## config.mk

```make
export PLATFORM = ihp-sg13g2
export DESIGN_NAME = acc_baud_gen_flat
export DESIGN_NICKNAME = d
export VERILOG_FILES = /design/src/rtl/acc_clk_pkg.sv /design/src/rtl/acc_baud_gen_if.sv /design/src/rtl/acc_phase_core.sv /design/src/rtl/acc_baud_gen.sv /design/src/flat_wrapper.sv
export SDC_FILE = /design/constraint.sdc
export NUM_CORES = 1
export LEC_CHECK = 0
export BUFFER_PORTS_ARGS = -buffer_cell sg13g2_buf_2
export CORE_ASPECT_RATIO = 1.5
export CORE_MARGIN = 30
export CORE_UTILIZATION = 59
export CTS_CLUSTER_SIZE = 4
export DETAILED_ROUTE_END_ITERATION = 16
export PLACE_DENSITY = 0.84
export SLEW_MARGIN = 10
export SYNTH_ARGS = -nofsm -noshare
export SYNTH_HDL_FRONTEND = slang
export SYNTH_SLANG_ARGS = --single-unit
```

## constraint.sdc

```tcl
create_clock -name clk_i -period 2.08 [get_ports clk_i]
set_input_delay 0.312 -clock clk_i [delete_from_list [all_inputs] [get_ports clk_i]]
set_output_delay 0.312 -clock clk_i [all_outputs]
set_load 0.005 [all_outputs]
```

## src/rtl/acc_clk_pkg.sv

```systemverilog
// Shared constants and helpers for the phase-accumulator rate generator.
package acc_clk_pkg;

    localparam int unsigned DEF_ACC_SIZE = 16;
    localparam int unsigned DEF_OVS      = 16;
    localparam int unsigned DEF_FCW_RST  = 151;

    // Clock-output shaping mode; only the 50% duty form is implemented today.
    typedef enum logic [0:0] {
        CLK_MODE_DUTY50 = 1'b0,
        CLK_MODE_PULSE  = 1'b1
    } clk_mode_e;

    // Round-to-nearest FCW for a target baud rate at the default oversample ratio.
    function automatic longint unsigned calc_fcw(
        input longint unsigned fclk_hz,
        input longint unsigned fout_hz,
        input int unsigned     acc_size
    );
        longint unsigned num;
        num = (fout_hz * longint'(DEF_OVS)) << acc_size;
        return (num + fclk_hz / 2) / fclk_hz;
    endfunction

    localparam int unsigned FCW_50M_9600    = 32'(calc_fcw(64'd50_000_000,  64'd9600,   DEF_ACC_SIZE));
    localparam int unsigned FCW_50M_115200  = 32'(calc_fcw(64'd50_000_000,  64'd115200, DEF_ACC_SIZE));
    localparam int unsigned FCW_100M_9600   = 32'(calc_fcw(64'd100_000_000, 64'd9600,   DEF_ACC_SIZE));
    localparam int unsigned FCW_100M_115200 = 32'(calc_fcw(64'd100_000_000, 64'd115200, DEF_ACC_SIZE));

endpackage

```

## src/rtl/acc_baud_gen_if.sv

```systemverilog
// FCW load handshake between the register interface and the rate generator.
interface acc_baud_gen_if import acc_clk_pkg::*; #(
    parameter int unsigned ACC_SIZE = DEF_ACC_SIZE
) ();

    logic [ACC_SIZE-1:0] fcw_i;
    logic                fcw_valid_i;
    logic                fcw_ready_o;

    modport master (
        output fcw_i,
        output fcw_valid_i,
        input  fcw_ready_o
    );

    modport slave (
        input  fcw_i,
        input  fcw_valid_i,
        output fcw_ready_o
    );

endinterface

```

## src/rtl/acc_phase_core.sv

```systemverilog
// Phase accumulator with a shadowed FCW that switches only at overflow.
module acc_phase_core import acc_clk_pkg::*; #(
    parameter int unsigned ACC_SIZE = DEF_ACC_SIZE,
    parameter int unsigned FCW_RST  = DEF_FCW_RST
) (
    input  logic                clk_i,
    input  logic                rst_ni,
    input  logic                en_i,
    input  logic                phase_clr_i,
    input  logic [ACC_SIZE-1:0] fcw_i,
    input  logic                fcw_valid_i,
    output logic                fcw_ready_o,
    output logic                carry_o,
    output logic [ACC_SIZE-1:0] fcw_o
);

    localparam logic [ACC_SIZE-1:0] FCW_INIT = ACC_SIZE'(FCW_RST);
    localparam logic [ACC_SIZE-1:0] FCW_HALF = {1'b1, {(ACC_SIZE-1){1'b0}}};

    logic [ACC_SIZE-1:0] acc_q;
    logic [ACC_SIZE-1:0] fcw_q;
    logic [ACC_SIZE-1:0] shadow_q;
    logic                pending_q;
    logic [ACC_SIZE:0]   sum;
    logic                carry;
    logic                accept;
    logic                apply;

    // Next phase, overflow, and when the shadow word may take effect.
    always_comb begin
        sum    = {1'b0, acc_q} + {1'b0, fcw_q};
        carry  = en_i & sum[ACC_SIZE];
        accept = fcw_valid_i & ~pending_q;
        // A zero FCW never overflows, so it must not block its own replacement.
        apply  = pending_q & (phase_clr_i | ~en_i | carry | (fcw_q == '0));
    end

    // Accumulator, active FCW and shadow/handshake state.
    always_ff @(posedge clk_i) begin
        if (!rst_ni) begin
            acc_q     <= '0;
            fcw_q     <= FCW_INIT;
            shadow_q  <= '0;
            pending_q <= 1'b0;
        end else begin
            if (phase_clr_i) begin
                acc_q <= '0;
            end else if (en_i) begin
                acc_q <= sum[ACC_SIZE-1:0];
            end
            if (apply) begin
                fcw_q     <= shadow_q;
                pending_q <= 1'b0;
            end else if (accept) begin
                shadow_q  <= fcw_i;
                pending_q <= 1'b1;
            end
        end
    end

    // Words above half scale make overflow ticks run back-to-back.
    assert property (@(posedge clk_i) disable iff (!rst_ni) fcw_q <= FCW_HALF);

    assign fcw_ready_o = ~pending_q;
    assign carry_o     = carry;
    assign fcw_o       = fcw_q;

endmodule

```

## src/rtl/acc_baud_gen.sv

```systemverilog
// Oversample tick, baud tick and baud clock derived from the phase core.
module acc_baud_gen import acc_clk_pkg::*; #(
    parameter int unsigned ACC_SIZE = DEF_ACC_SIZE,
    parameter int unsigned OVS      = DEF_OVS,
    parameter int unsigned FCW_RST  = DEF_FCW_RST
) (
    input  logic                clk_i,
    input  logic                rst_ni,
    input  logic                en_i,
    input  logic                phase_clr_i,
    acc_baud_gen_if.slave       fcw_if,
    output logic [ACC_SIZE-1:0] fcw_o,
    output logic                ovs_tick_o,
    output logic                baud_tick_o,
    output logic                clk_o
);

    localparam int unsigned      CNT_W    = $clog2(OVS);
    localparam logic [CNT_W-1:0] CNT_MAX  = CNT_W'(OVS - 1);
    localparam logic [CNT_W-1:0] CNT_HALF = CNT_W'(OVS / 2);

    logic             carry;
    logic [CNT_W-1:0] cnt_q;
    logic [CNT_W-1:0] cnt_nxt;

    acc_phase_core #(
        .ACC_SIZE (ACC_SIZE),
        .FCW_RST  (FCW_RST)
    ) u_core (
        .clk_i       (clk_i),
        .rst_ni      (rst_ni),
        .en_i        (en_i),
        .phase_clr_i (phase_clr_i),
        .fcw_i       (fcw_if.fcw_i),
        .fcw_valid_i (fcw_if.fcw_valid_i),
        .fcw_ready_o (fcw_if.fcw_ready_o),
        .carry_o     (carry),
        .fcw_o       (fcw_o)
    );

    // Oversample counter advances once per accumulator overflow.
    always_comb begin
        cnt_nxt = cnt_q;
        if (carry) begin
            cnt_nxt = (cnt_q == CNT_MAX) ? '0 : cnt_q + 1'b1;
        end
    end

    // Registered tick and clock outputs; phase clear takes priority over a carry.
    always_ff @(posedge clk_i) begin
        if (!rst_ni) begin
            cnt_q       <= '0;
            ovs_tick_o  <= 1'b0;
            baud_tick_o <= 1'b0;
            clk_o       <= 1'b1;
        end else if (phase_clr_i) begin
            cnt_q       <= '0;
            ovs_tick_o  <= 1'b0;
            baud_tick_o <= 1'b0;
            clk_o       <= 1'b1;
        end else if (!en_i) begin
            ovs_tick_o  <= 1'b0;
            baud_tick_o <= 1'b0;
        end else begin
            cnt_q       <= cnt_nxt;
            ovs_tick_o  <= carry;
            baud_tick_o <= carry && (cnt_q == CNT_MAX);
            clk_o       <= (cnt_nxt < CNT_HALF);
        end
    end

endmodule

```

## src/flat_wrapper.sv

```systemverilog
// flat-port wrapper written by rule: the top's interface ports become plain ports
module acc_baud_gen_flat import acc_clk_pkg::*;
#(
    parameter int unsigned ACC_SIZE = DEF_ACC_SIZE,
    parameter int unsigned OVS      = DEF_OVS,
    parameter int unsigned FCW_RST  = DEF_FCW_RST
)
  (clk_i, rst_ni, en_i, phase_clr_i, fcw_o, ovs_tick_o, baud_tick_o, clk_o, fcw_if_fcw_i, fcw_if_fcw_valid_i, fcw_if_fcw_ready_o);
  acc_baud_gen_if #(.ACC_SIZE(ACC_SIZE)) fcw_if_i ();
  input  logic clk_i;
  input  logic rst_ni;
  input  logic en_i;
  input  logic phase_clr_i;
  output logic [ACC_SIZE-1:0] fcw_o;
  output logic ovs_tick_o;
  output logic baud_tick_o;
  output logic clk_o;
  input wire logic [$bits(fcw_if_i.fcw_i)-1:0] fcw_if_fcw_i;
  input wire logic [$bits(fcw_if_i.fcw_valid_i)-1:0] fcw_if_fcw_valid_i;
  output wire logic [$bits(fcw_if_i.fcw_ready_o)-1:0] fcw_if_fcw_ready_o;
  assign fcw_if_i.fcw_i = fcw_if_fcw_i;
  assign fcw_if_i.fcw_valid_i = fcw_if_fcw_valid_i;
  assign fcw_if_fcw_ready_o = fcw_if_i.fcw_ready_o;
  acc_baud_gen #(.ACC_SIZE(ACC_SIZE), .OVS(OVS), .FCW_RST(FCW_RST)) u_core (.clk_i(clk_i), .rst_ni(rst_ni), .en_i(en_i), .phase_clr_i(phase_clr_i), .fcw_if(fcw_if_i), .fcw_o(fcw_o), .ovs_tick_o(ovs_tick_o), .baud_tick_o(baud_tick_o), .clk_o(clk_o));
endmodule
```

==> results of run 1 <==
cell usage in the layout, fill, tap and decap left out, types with 6 or more instances in the layout:
cell type	count
xnor2_1	13
inv_1	11
xor2_1	10
buf_2	42
dfrbpq_1	55
buf_4	10
nor2b_1	11
a21oi_1	15
a221oi_1	6
buf_1	29
nor4_1	8
nor2_1	45
nand3_1	14
mux2_1	29
nand2_1	30
tiehi	56
o21ai_1	24
and2_1	29
a21o_1	7
metrics by stage:
step                cells  power, W  area [um2]  hold slack [ns]
global route          480   0.00215        6860            0.257
CTS                   474   0.00209        6800            0.263
finish                480   0.00208        6860            0.275
floorplan             414   0.00166        6250            0.292
global placement      464   0.00171        6660            0.307
detailed placement    464   0.00172        6660            0.313
power by group:
part / internal [W] / total, W / switching, W
Combinational: 0.0000973 / 0.000193 / 0.0000959
Sequential: 0.00149 / 0.00151 / 0.0000216
Clock: 0.000160 / 0.000378 / 0.000218
Total: 0.00175 / 0.00208 / 0.000335
final cells by class:
| class | count | area (um2) | area share |
|---|---|---|---|
| Inverter | 11 | 59.9 | 0.00873 |
| Sequential cell | 56 | 2750 | 0.400 |
| Clock buffer | 9 | 131 | 0.0190 |
| Tie cell | 56 | 406 | 0.0593 |
| Timing Repair Buffer | 72 | 606 | 0.0884 |
| Multi-Input combinational cell | 276 | 2910 | 0.424 |
logic make-up after synthesis:
| kind of cell | after synthesis | share of synthesized area |
|---|---|---|
| buf+inv | 26 | 0.0332 |
| flops | 56 | 0.469 |
| compound gates | 57 | 0.101 |
| other cells | 1 | 0.00124 |
| simple gates | 167 | 0.249 |
| xor+xnor | 23 | 0.0571 |
| mux | 29 | 0.0900 |
per-layer routing:
layer,vias to the layer above,track usage
Metal4,3,0
Metal2,1147,0.162
Metal5,-,0
Metal1,1466,-
Metal3,87,0.0727
timing repair:
action,in CTS,in global routing
resized for setup,0,5
setup endpoints to repair,9,21
pin swaps,1,7
setup buffers,1,6
flip-flops by register name (all words and copies together) (netlist names):
name                     count
u_core.u_core.acc_q         16
u_core.u_core.fcw_o         16
u_core.u_core.shadow_q      16
u_core.cnt_q                 4
u_core.baud_tick_o           1
u_core.clk_o                 1
u_core.ovs_tick_o            1
u_core.u_core.pending_q      1
tightest hold or removal path: stages:
cell and delay, ns:
buf_2 0.06, o21ai_1 0.08, nor2b_1 0.03
worst min path at each step:
stage,start,end,slack [ns]
finish,fcw_if_fcw_valid_i,u_core.u_core.pending_q$_SDFFE_PP0P_,0.28
global route,fcw_if_fcw_valid_i,u_core.u_core.pending_q$_SDFFE_PP0P_,0.26
CTS,fcw_if_fcw_valid_i,u_core.u_core.pending_q$_SDFFE_PP0P_,0.26
detailed placement,u_core.cnt_q[3]$_SDFFE_PP0P_,u_core.baud_tick_o$_SDFF_PP0_,0.31
global placement,u_core.cnt_q[3]$_SDFFE_PP0P_,u_core.baud_tick_o$_SDFF_PP0_,0.31
floorplan,u_core.cnt_q[3]$_SDFFE_PP0P_,u_core.baud_tick_o$_SDFF_PP0_,0.29
==> impl_metrics.sql, run 1 <==
INSERT INTO impl_metrics (metric_group, metric, value, unit) VALUES
('final_layout', 'area_growth_syn_to_layout', '17.2', '%'),
('routing', 'detailroute.wirelength.metal3', '3.84', 'mm'),
('yosys', 'synth_top_cell_by_area', 'dfrbpq_1', ''),
('routing', 'routed-via-count', '2703', ''),
('grt', 'grt_usage', '0.0563', ''),
('die', 'start_util', '0.600', ''),
('yosys', 'mappedNetlistArea', '0.00585', 'mm2'),
('timing', 'endpoints_failing_hold', '0', ''),
('die', 'coreArea', '0.00975', 'mm2'),
('timing', 'fin_ws', '0.101', 'ns'),
('worst_setup_path', 'critical_path_class', 'reg -> reg', ''),
('worst_setup_path', 'ff2ff_setup_slack', '0.10', 'ns'),
('die', 'num_io_pins', '41', ''),
('yosys', 'sequential_element_share_of_the_synthesized_area', '0.469', ''),
('clock_network', 'tritoncts_clock_tree', 'built', ''),
('timing', 'finalClockSkew', '0.00459', 'ns'),
('run_status', 'status', 'finished, final reports clean', ''),
('power_and_ir_drop', 'cellLeakagePower', '210', 'nW'),
('yosys', 'post_synth.cell_area_avg', '16.3', 'um2'),
('yosys', 'yosys-top-cells-count', 'dfrbpq_1 (56), nor2_1 (45), nand2_1 (30)', ''),
('yosys', 'netlist_instances', '359', ''),
('routing', 'detailedRoute.firstPassIterationCount', '4', ''),
('worst_setup_path', 'startpoint', 'u_core.u_core.fcw_o[1]$_SDFFE_PN1P_', ''),
('yosys', 'post-synth-top-count-cell', 'dfrbpq_1', ''),
('routing', 'metal4_wirelength', '507', 'um'),
('timing', 'setup_total_negative_slack', '0', 'ns'),
('grt', 'wire_length_of_the_first_global_routing_pass', '16.2', 'mm'),
('worst_setup_path', 'endpoint_kind', 'flip-flop', ''),
('power_and_ir_drop', 'power_density', '303', 'mW/mm2'),
('worst_setup_path', 'critical_path.slowest_cell', 'a221oi_1', ''),
('final_layout', 'share_of_post_route_cells_with_drive_strength_above_1', '0.117', ''),
('worst_setup_path', 'timing.critical_path.to', 'u_core.clk_o$_SDFFE_PP1P_', ''),
('worst_setup_path', 'regToRegEndpoint', 'u_core.clk_o$_SDFFE_PP1P_', ''),
('timing', 'fmax', '505', 'MHz'),
('routing', 'drc', '0', ''),
('worst_setup_path', 'crit-reg2reg-launch', 'u_core.u_core.fcw_o[1]$_SDFFE_PN1P_', ''),
('placement', 'place.detailed.hpwl', '8.58', 'mm'),
('yosys', 'ys.flop_type', 'dfrbpq_1', ''),
('final_layout', 'fill_cells', '487', ''),
('worst_setup_path', 'worst_setup_path_start_kind', 'flip-flop', ''),
('worst_setup_path', 'critical_path_buf_inv_count', '1', ''),
('timing', 'report.final.setup_viol', '0', ''),
('worst_setup_path', 'worst-endpoint-required', '2.21', 'ns'),
('final_layout', 'finish.net_count', '503', ''),
('yosys', 'synth_cell_type_count', '31', ''),
('routing', 'vias_per_cell', '5.63', ''),
('die', 'fp.dieArea', '0.0257', 'mm2'),
('final_layout', 'antenna_cells', '0', ''),
('timing', 'drv_fanout', '0', ''),
('clock_network', 'cts.htree.levels', '3', ''),
('final_layout', 'final_core_utilization', '0.703', ''),
('min_path', 'worstHoldPathCells', '3', ''),
('yosys', 'synth_top_area_frac', '0.469', ''),
('worst_setup_path', 'crit_path_max_incr_delay', '0.30', 'ns'),
('die', 'tapcell.inserted', '0', ''),
('timing', 'period_share', '0.952', ''),
('yosys', 'synth_area_leaders', 'dfrbpq_1 (47%), mux2_1 (9.0%), nor2_1 (5.6%)', ''),
('clock_network', 'count_of_clock_tree_sinks', '56', ''),
('clock_network', 'clock_tree.root_cell', 'buf_4', ''),
('grt', 'grt_start_max_net_pins', '9', ''),
('grt', 'antenna_found_initial', '0', ''),
('grt', 'overflow', '0', ''),
('timing', 'post-route-min-period', '1.98', 'ns'),
('die', 'placement_rows', '32', ''),
('job', 'maxCapViolCount', '0', ''),
('timing', 'timing.slew.headroom', '0.880', ''),
('clock_network', 'cts_inserted_buffers', '9', ''),
('routing', 'drt-total-wl', '10.6', 'mm'),
('timing', 'setup_repair_after_global_routing_missed_its_margin', 'true', ''),
('grt', 'first_global_vias', '2463', ''),
('placement', 'io_buffer_count', '40', '');
Note: power is estimated with default switching activity, not from simulation.
==> run 2, diff against run 1 <==
Settings changed: CORE_UTILIZATION 59 to 58, SYNTH_HIERARCHICAL set to 1, TNS_END_PERCENT set to 10.
==> impl_metrics.sql, run 2 <==
INSERT INTO impl_metrics (metric_group, metric, value, unit) VALUES
('run_status', 'status', 'finished, final reports clean', ''),
('timing', 'drv_fanout', '0', ''),
('worst_setup_path', 'crit-reg2reg-launch', 'u_core/u_core/fcw_o[6]$_SDFFE_PN0P_', ''),
('worst_setup_path', 'critical_path_arrival', '2.07', 'ns'),
('timing', 'drv_slew', '0', ''),
('worst_setup_path', 'regToRegEndpoint', 'u_core/u_core/fcw_o[7]$_SDFFE_PN1P_', ''),
('yosys', 'post_synth.cell_area_avg', '16.3', 'um2'),
('grt', 'wire_length_of_the_first_global_routing_pass', '16.0', 'mm'),
('power_and_ir_drop', 'power_frac_comb', '0.085', ''),
('grt', 'antenna_found_initial', '0', ''),
('min_path', 'worst_hold_startpoint', 'fcw_if_fcw_valid_i', ''),
('routing', 'drt_iter0_drc', '170', ''),
('min_path', 'worstHoldPathCells', '3', ''),
('clock_network', 'path_clk_slew', '0.05', 'ns'),
('worst_setup_path', 'ff2ff_setup_slack', '0.11', 'ns'),
('clock_network', 'clk_path_buf_depth', '2', ''),
('power_and_ir_drop', 'power_density', '308', 'mW/mm2'),
('power_and_ir_drop', 'cellLeakagePower', '195', 'nW'),
('power_and_ir_drop', 'internal-power', '0.00173', 'W'),
('worst_setup_path', 'startpoint', 'u_core/u_core/fcw_o[6]$_SDFFE_PN0P_', ''),
('clock_network', 'cts_inserted_buffers', '9', ''),
('timing', 'finalClockSkew', '0.00519', 'ns'),
('die', 'num_io_pins', '41', ''),
('grt', 'grt_start_max_net_pins', '9', ''),
('clock_network', 'cts.htree.levels', '3', ''),
('yosys', 'synth_cell_type_count', '30', ''),
('final_layout', 'antenna_cells', '0', ''),
('clock_network', 'count_of_clock_tree_sinks', '56', ''),
('min_path', 'min_to', 'u_core/u_core/pending_q$_SDFFE_PP0P_', ''),
('job', 'maxCapViolCount', '0', ''),
('routing', 'detailedRoute.firstPassIterationCount', '4', ''),
('die', 'placement_rows', '31', ''),
('yosys', 'ys.flop_type', 'dfrbpq_1', ''),
('min_path', 'hold_path_class', 'in -> reg', ''),
('routing', 'drc', '0', ''),
('routing', 'wirelength_per_cell', '21.5', 'um'),
('die', 'die_height', '181', 'um'),
('power_and_ir_drop', 'switchingPower', '0.000320', 'W'),
('placement', 'place.detailed.hpwl', '8.22', 'mm'),
('grt', 'first_global_vias', '2518', ''),
('yosys', 'synth_top_cell_by_area', 'dfrbpq_1', ''),
('power_and_ir_drop', 'seq_power_share', '0.736', ''),
('final_layout', 'share_of_post_route_cells_with_drive_strength_above_1', '0.135', ''),
('timing', 'post-route-min-period', '1.97', 'ns'),
('placement', 'gp_routability_congestion', '0.496', ''),
('die', 'tapcell.inserted', '0', ''),
('final_layout', 'layout_commonest_cell', 'tiehi', ''),
('timing', 'setup_repair_after_global_routing_missed_its_margin', 'true', ''),
('die', 'fp.dieArea', '0.0253', 'mm2'),
('clock_network', 'tritoncts_clock_tree', 'built', ''),
('routing', 'detail-route-antenna-nets', '0', ''),
('worst_setup_path', 'worst_setup_path_start_kind', 'flip-flop', ''),
('final_layout', 'finish.net_count', '488', ''),
('power_and_ir_drop', 'worst_ir_drop_vdd', '3.03', 'mV'),
('routing', 'drt-total-wl', '10.0', 'mm'),
('routing', 'routed-via-count', '2555', ''),
('worst_setup_path', 'critical_path_class', 'reg -> reg', ''),
('placement', 'dpl_cell_area', '0.00647', 'mm2'),
('timing', 'period_share', '0.948', ''),
('clock_network', 'clock_tree.root_cell', 'buf_4', ''),
('final_layout', 'post-route-cell-area', '0.00666', 'mm2'),
('timing', 'fmax', '507', 'MHz'),
('yosys', 'mappedNetlistArea', '0.00562', 'mm2'),
('final_layout', 'area_growth_syn_to_layout', '18.5', '%'),
('power_and_ir_drop', 'netSwitchingFraction', '0.156', ''),
('yosys', 'synth_seq_cells', '56', ''),
('final_layout', 'final_core_utilization', '0.713', ''),
('timing', 'timing.slew.headroom', '0.845', ''),
('yosys', 'synth.yosys.warnings', '5', ''),
('yosys', 'synth_top_area_frac', '0.488', ''),
('timing', 'report.final.setup_viol', '0', ''),
('worst_setup_path', 'worst-endpoint-required', '2.18', 'ns'),
('yosys', 'sequential_element_share_of_the_synthesized_area', '0.488', ''),
('final_layout', 'most-common-layout-cells', 'tiehi (56), dfrbpq_1 (54), buf_2 (45)', ''),
('timing', 'endpoints_failing_hold', '0', ''),
('placement', 'io_buffer_count', '40', ''),
('die', 'start_util', '0.602', ''),
('yosys', 'post-synth-top-count-cell', 'dfrbpq_1', ''),
('worst_setup_path', 'endpoint_kind', 'flip-flop', ''),
('power_and_ir_drop', 'power_frac_clock', '0.179', ''),
('grt', 'grt_usage', '0.0549', ''),
('grt', 'overflow', '0', ''),
('routing', 'vias_per_cell', '5.49', ''),
('yosys', 'yosys-top-cells-count', 'dfrbpq_1 (56), nor2_1 (42), nand2_1 (34)', ''),
('die', 'coreArea', '0.00934', 'mm2'),
('yosys', 'synth_area_leaders', 'dfrbpq_1 (49%), mux2_1 (6.5%), nor2_1 (5.4%)', ''),
('clock_network', 'clock_latency', '0.23', 'ns'),
('timing', 'worst_pin_slew', '0.388', 'ns'),
('die', 'die_w', '140', 'um'),
('yosys', 'netlist_instances', '345', ''),
('worst_setup_path', 'rr_worst_depth', '13', ''),
('worst_setup_path', 'worst-path-max-fanout', '7', '');
==> run 2: cell types whose count changed in the layout (fill, tap and decap cells not counted), moves of 5 or more <==
cell | before | now
nor2b_1 | 11 | 2
and2_1 | 29 | 23
nand2b_1 | 4 | 9
nand3_1 | 14 | 22
mux2_1 | 29 | 20
xnor2_1 | 13 | 18
==> run 2: final cells by class <==
| type | instances | area [um2] |
|---|---|---|
| fill | 461 | 2680 |
| multi-input combinational | 263 | 2720 |
| clock buffer | 9 | 131 |
| timing repair buffer | 71 | 597 |
| sequential | 56 | 2750 |
| tie | 56 | 406 |
| inverter | 10 | 54.4 |
==> run 2: metal layers <==
layer   track usage  up-vias  wire (um)
Metal2        0.155     1095       6020
Metal4     0.000704        0        395
Metal1            -     1399          -
Metal3       0.0723       61       3600
Metal5            0        -          0
==> run 2: power groups by stage <==
stage	clock [W]	combinational, W	sequential [W]
floorplan	0	0.000118	0.00152
global placement	0	0.000164	0.00153
detailed placement	0	0.000169	0.00153
CTS	0.000381	0.000170	0.00151
global route	0.000416	0.000195	0.00151
finish	0.000367	0.000174	0.00151
==> run 2: metrics by stage <==
stage / hold WS (ns) / cells / setup TNS [ns] / worst slack [ns] / power, W
floorplan: 0.266 / 399 / 0 / 0.250 / 0.00164
finish: 0.286 / 465 / 0 / 0.109 / 0.00205
detailed placement: 0.287 / 453 / 0 / 0.0374 / 0.00170
global placement: 0.272 / 453 / 0 / 0.125 / 0.00169
CTS: 0.271 / 462 / 0 / 0.00470 / 0.00206
global route: 0.280 / 465 / -0.337 / -0.0505 / 0.00212
==> run 2: worst max-delay path by stage <==
stage | endpoint | cells after the start | slack (ns)
CTS | u_core/u_core/fcw_o[14]$_SDFFE_PN0P_ | 11 | 0.005
global route | u_core/u_core/fcw_o[4]$_SDFFE_PN1P_ | 13 | -0.05
global placement | u_core/u_core/fcw_o[12]$_SDFFE_PN0P_ | 11 | 0.13
finish | u_core/u_core/fcw_o[7]$_SDFFE_PN1P_ | 13 | 0.11
detailed placement | u_core/u_core/fcw_o[14]$_SDFFE_PN0P_ | 11 | 0.04
floorplan | u_core/cnt_q[3]$_SDFFE_PP0P_ | 13 | 0.25
==> run 2: kinds of logic (layout without fill, tap and decap cells) <==
group / after synthesis / count (layout) / share of synthesized area
XOR/XNOR: 32 / 32 / 0.0827
AO/OA/AOI/OAI: 51 / 51 / 0.0897
flip-flops: 56 / 56 / 0.488
buffers and inverters: 24 / 90 / 0.0287
AND/OR/NAND/NOR: 160 / 160 / 0.243
other: 2 / 56 / 0.00258
multiplexers: 20 / 20 / 0.0646
==> run 2: worst max-delay path, stage by stage (launching register included) <==
cell      delay [ns]
dfrbpq_2        0.23
or2_1           0.13
nand3_1         0.10
a221oi_1        0.14
a221oi_1        0.16
or2_1           0.14
a221oi_1        0.14
buf_2           0.13
nor4_1          0.07
nor4_2          0.16
buf_2           0.14
buf_1           0.12
nand2b_1        0.09
nand3_1         0.07
==> run 2: timing repair <==
item                       CTS  global route
setup endpoints to repair    0            23
gates resized for setup      0             7
hold buffers                 0             0
setup buffers                0             3
==> run 3, diff against run 2 <==
Settings changed: CORE_ASPECT_RATIO 1.5 to 0.9.
==> impl_metrics.sql, run 3 (same netlist as run 2, synthesis figures left out) <==
INSERT INTO impl_metrics (metric_group, metric, value, unit) VALUES
('routing', 'vias_per_cell', '5.50', ''),
('timing', 'endpoints_failing_hold', '0', ''),
('timing', 'report.final.setup_viol', '0', ''),
('power_and_ir_drop', 'p_total', '0.00206', 'W'),
('min_path', 'hold_path_class', 'in -> reg', ''),
('die', 'die_w', '164', 'um'),
('worst_setup_path', 'crit_family', 'simple AND/OR/NAND/NOR gates', ''),
('worst_setup_path', 'critical_path.most_common_cell', 'a221oi_1', ''),
('final_layout', 'fill_cells', '454', ''),
('worst_setup_path', 'critical_path_arrival', '2.08', 'ns'),
('final_layout', 'post-route-cell-area', '0.00672', 'mm2'),
('grt', 'first_global_vias', '2519', ''),
('power_and_ir_drop', 'power_frac_clock', '0.182', ''),
('timing', 'worst_pin_slew', '0.250', 'ns'),
('routing', 'detailedRoute.firstPassIterationCount', '4', ''),
('final_layout', 'area_growth_syn_to_layout', '19.5', '%'),
('clock_network', 'count_of_clock_tree_sinks', '56', ''),
('worst_setup_path', 'critical_path_buf_inv_count', '3', ''),
('timing', 'fmax', '510', 'MHz'),
('power_and_ir_drop', 'netSwitchingFraction', '0.160', ''),
('power_and_ir_drop', 'cellLeakagePower', '194', 'nW'),
('worst_setup_path', 'endpoint_kind', 'flip-flop', ''),
('timing', 'drv_slew', '0', ''),
('worst_setup_path', 'cp.depth', '15', ''),
('die', 'fp.dieArea', '0.0251', 'mm2'),
('final_layout', 'multiInputGateArea', '0.00272', 'mm2'),
('power_and_ir_drop', 'worst_ir_drop_vdd', '4.44', 'mV'),
('clock_network', 'clock_latency', '0.24', 'ns'),
('placement', 'place.detailed.hpwl', '8.03', 'mm'),
('routing', 'drt-total-wl', '10.2', 'mm'),
('die', 'die_height', '153', 'um'),
('power_and_ir_drop', 'seq_power_share', '0.732', ''),
('routing', 'wirelength_per_cell', '21.6', 'um'),
('min_path', 'worstHoldPathCells', '3', ''),
('clock_network', 'cts_inserted_buffers', '9', ''),
('clock_network', 'cts.htree.levels', '3', ''),
('routing', 'metal4_wirelength', '387', 'um'),
('routing', 'drt_iter0_drc', '172', ''),
('grt', 'wire_length_of_the_first_global_routing_pass', '15.8', 'mm'),
('timing', 'timing.slew.headroom', '0.900', ''),
('die', 'placement_rows', '24', ''),
('clock_network', 'tritoncts_clock_tree', 'built', ''),
('die', 'tapcell.inserted', '0', ''),
('clock_network', 'path_clk_slew', '0.05', 'ns'),
('grt', 'grt_start_max_net_pins', '9', ''),
('worst_setup_path', 'rr_worst_depth', '15', ''),
('timing', 'drv_fanout', '0', ''),
('placement', 'gp_routability_congestion', '0.498', ''),
('final_layout', 'layout_commonest_cell', 'tiehi', ''),
('grt', 'grt_usage', '0.0551', ''),
('power_and_ir_drop', 'internal-power', '0.00173', 'W'),
('worst_setup_path', 'path_cells', 'or2_1 > buf_4 > a21oi_1 > a221oi_1 > a221oi_1 > buf_1 > a21o_1 > a221oi_1 > buf_2 > nor2_1 > a21oi_1 > and2_1 > and4_1 > nand2_2 > mux2_1', ''),
('worst_setup_path', 'crit_path_max_incr_delay', '0.24', 'ns'),
('job', 'maxCapViolCount', '0', ''),
('power_and_ir_drop', 'power_frac_comb', '0.085', ''),
('power_and_ir_drop', 'power_density', '307', 'mW/mm2'),
('worst_setup_path', 'worst-path-max-fanout', '7', ''),
('timing', 'finalClockSkew', '0.00870', 'ns'),
('final_layout', 'share_of_post_route_cells_with_drive_strength_above_1', '0.140', ''),
('timing', 'post-route-min-period', '1.96', 'ns'),
('routing', 'drc', '0', ''),
('worst_setup_path', 'worst-endpoint-required', '2.20', 'ns'),
('routing', 'detailroute.wirelength.metal3', '4.33', 'mm'),
('run_status', 'status', 'finished, final reports clean', ''),
('die', 'start_util', '0.600', ''),
('worst_setup_path', 'critical_path_class', 'reg -> reg', ''),
('timing', 'period_share', '0.943', ''),
('placement', 'io_buffer_count', '40', ''),
('final_layout', 'antenna_cells', '0', ''),
('final_layout', 'most-common-layout-cells', 'tiehi (56), dfrbpq_1 (50), buf_2 (45)', ''),
('final_layout', 'finish.net_count', '494', ''),
('grt', 'antenna_found_initial', '0', ''),
('final_layout', 'layout.area.seq', '0.00275', 'mm2'),
('die', 'coreArea', '0.00936', 'mm2'),
('routing', 'detail-route-antenna-nets', '0', ''),
('die', 'num_io_pins', '41', ''),
('routing', 'routed-via-count', '2590', ''),
('placement', 'dpl_cell_area', '0.00647', 'mm2'),
('worst_setup_path', 'worst_setup_path_start_kind', 'flip-flop', ''),
('power_and_ir_drop', 'switchingPower', '0.000330', 'W'),
('grt', 'overflow', '0', ''),
('worst_setup_path', 'critical_path.slowest_cell', 'dfrbpq_2', ''),
('clock_network', 'clock_tree.root_cell', 'buf_4', ''),
('routing', 'drt-metal2-wl', '5.43', 'mm'),
('clock_network', 'clk_path_buf_depth', '2', '');
[run 3: worst min-delay path, cell delays in order]
cell	delay, ns
buf_2	0.06
o21ai_1	0.08
nor2_1	0.03
[run 3: layout make-up]
class,count,area share
repair buffers,77,0.0965
multi-input cells,263,0.405
inverters,10,0.00811
tie cells,56,0.0605
flip-flops and latches,56,0.410
clock buffers,9,0.0195
[run 3: path summary, 6_finish.rpt]
| kind | startpoint | to | slack (ns) |
|---|---|---|---|
| max | u_core/u_core/fcw_o[6]$_SDFFE_PN0P_ | u_core/cnt_q[3]$_SDFFE_PP0P_ | 0.12 |
| min reg2reg | u_core/u_core/shadow_q[13]$_SDFFE_PN0P_ | u_core/u_core/fcw_o[13]$_SDFFE_PN0P_ | 0.30 |
| min | fcw_if_fcw_valid_i | u_core/u_core/pending_q$_SDFFE_PP0P_ | 0.27 |
| max reg2reg | u_core/u_core/fcw_o[6]$_SDFFE_PN0P_ | u_core/cnt_q[3]$_SDFFE_PP0P_ | 0.12 |
[run 3: routing by layer]
layer / up-vias / part of all wire / global-route usage
Metal5: - / 0.0038 / 0
Metal4: 2 / 0.038 / 0.000708
Metal3: 68 / 0.43 / 0.0847
Metal2: 1116 / 0.53 / 0.141
Metal1: 1404 / - / -
[run 3: through the flow]
step / hold WS [ns] / util / TNS, ns / setup WS [ns] / std cells
final: 0.275 / 0.717 / 0 / 0.118 / 471
after global routing: 0.260 / 0.717 / -0.0480 / -0.0166 / 471
after CTS: 0.262 / 0.706 / 0 / 0.0208 / 462
after detailed placement: 0.293 / 0.691 / 0 / 0.0149 / 453
after global placement: 0.285 / 0.691 / 0 / 0.157 / 453
after floorplan: 0.266 / - / 0 / 0.250 / 399
[run 3: power by group through the flow]
stage                     clock network [W]  registers, W  logic, W
final                              0.000376       0.00151  0.000176
after global routing               0.000421       0.00151  0.000196
after CTS                          0.000388       0.00151  0.000170
after detailed placement                  0       0.00153  0.000168
after global placement                    0       0.00153  0.000162
after floorplan                           0       0.00152  0.000118
[run 3: timing repair]
item | 4_1_cts | 5_1_grt
setup endpoints to repair | 3 | 20
hold buffers | 0 | 0
gates resized for setup | 1 | 9
endpoints found under the hold margin | 0 | 0
setup buffers | 0 | 9
pin swaps | 0 | 4
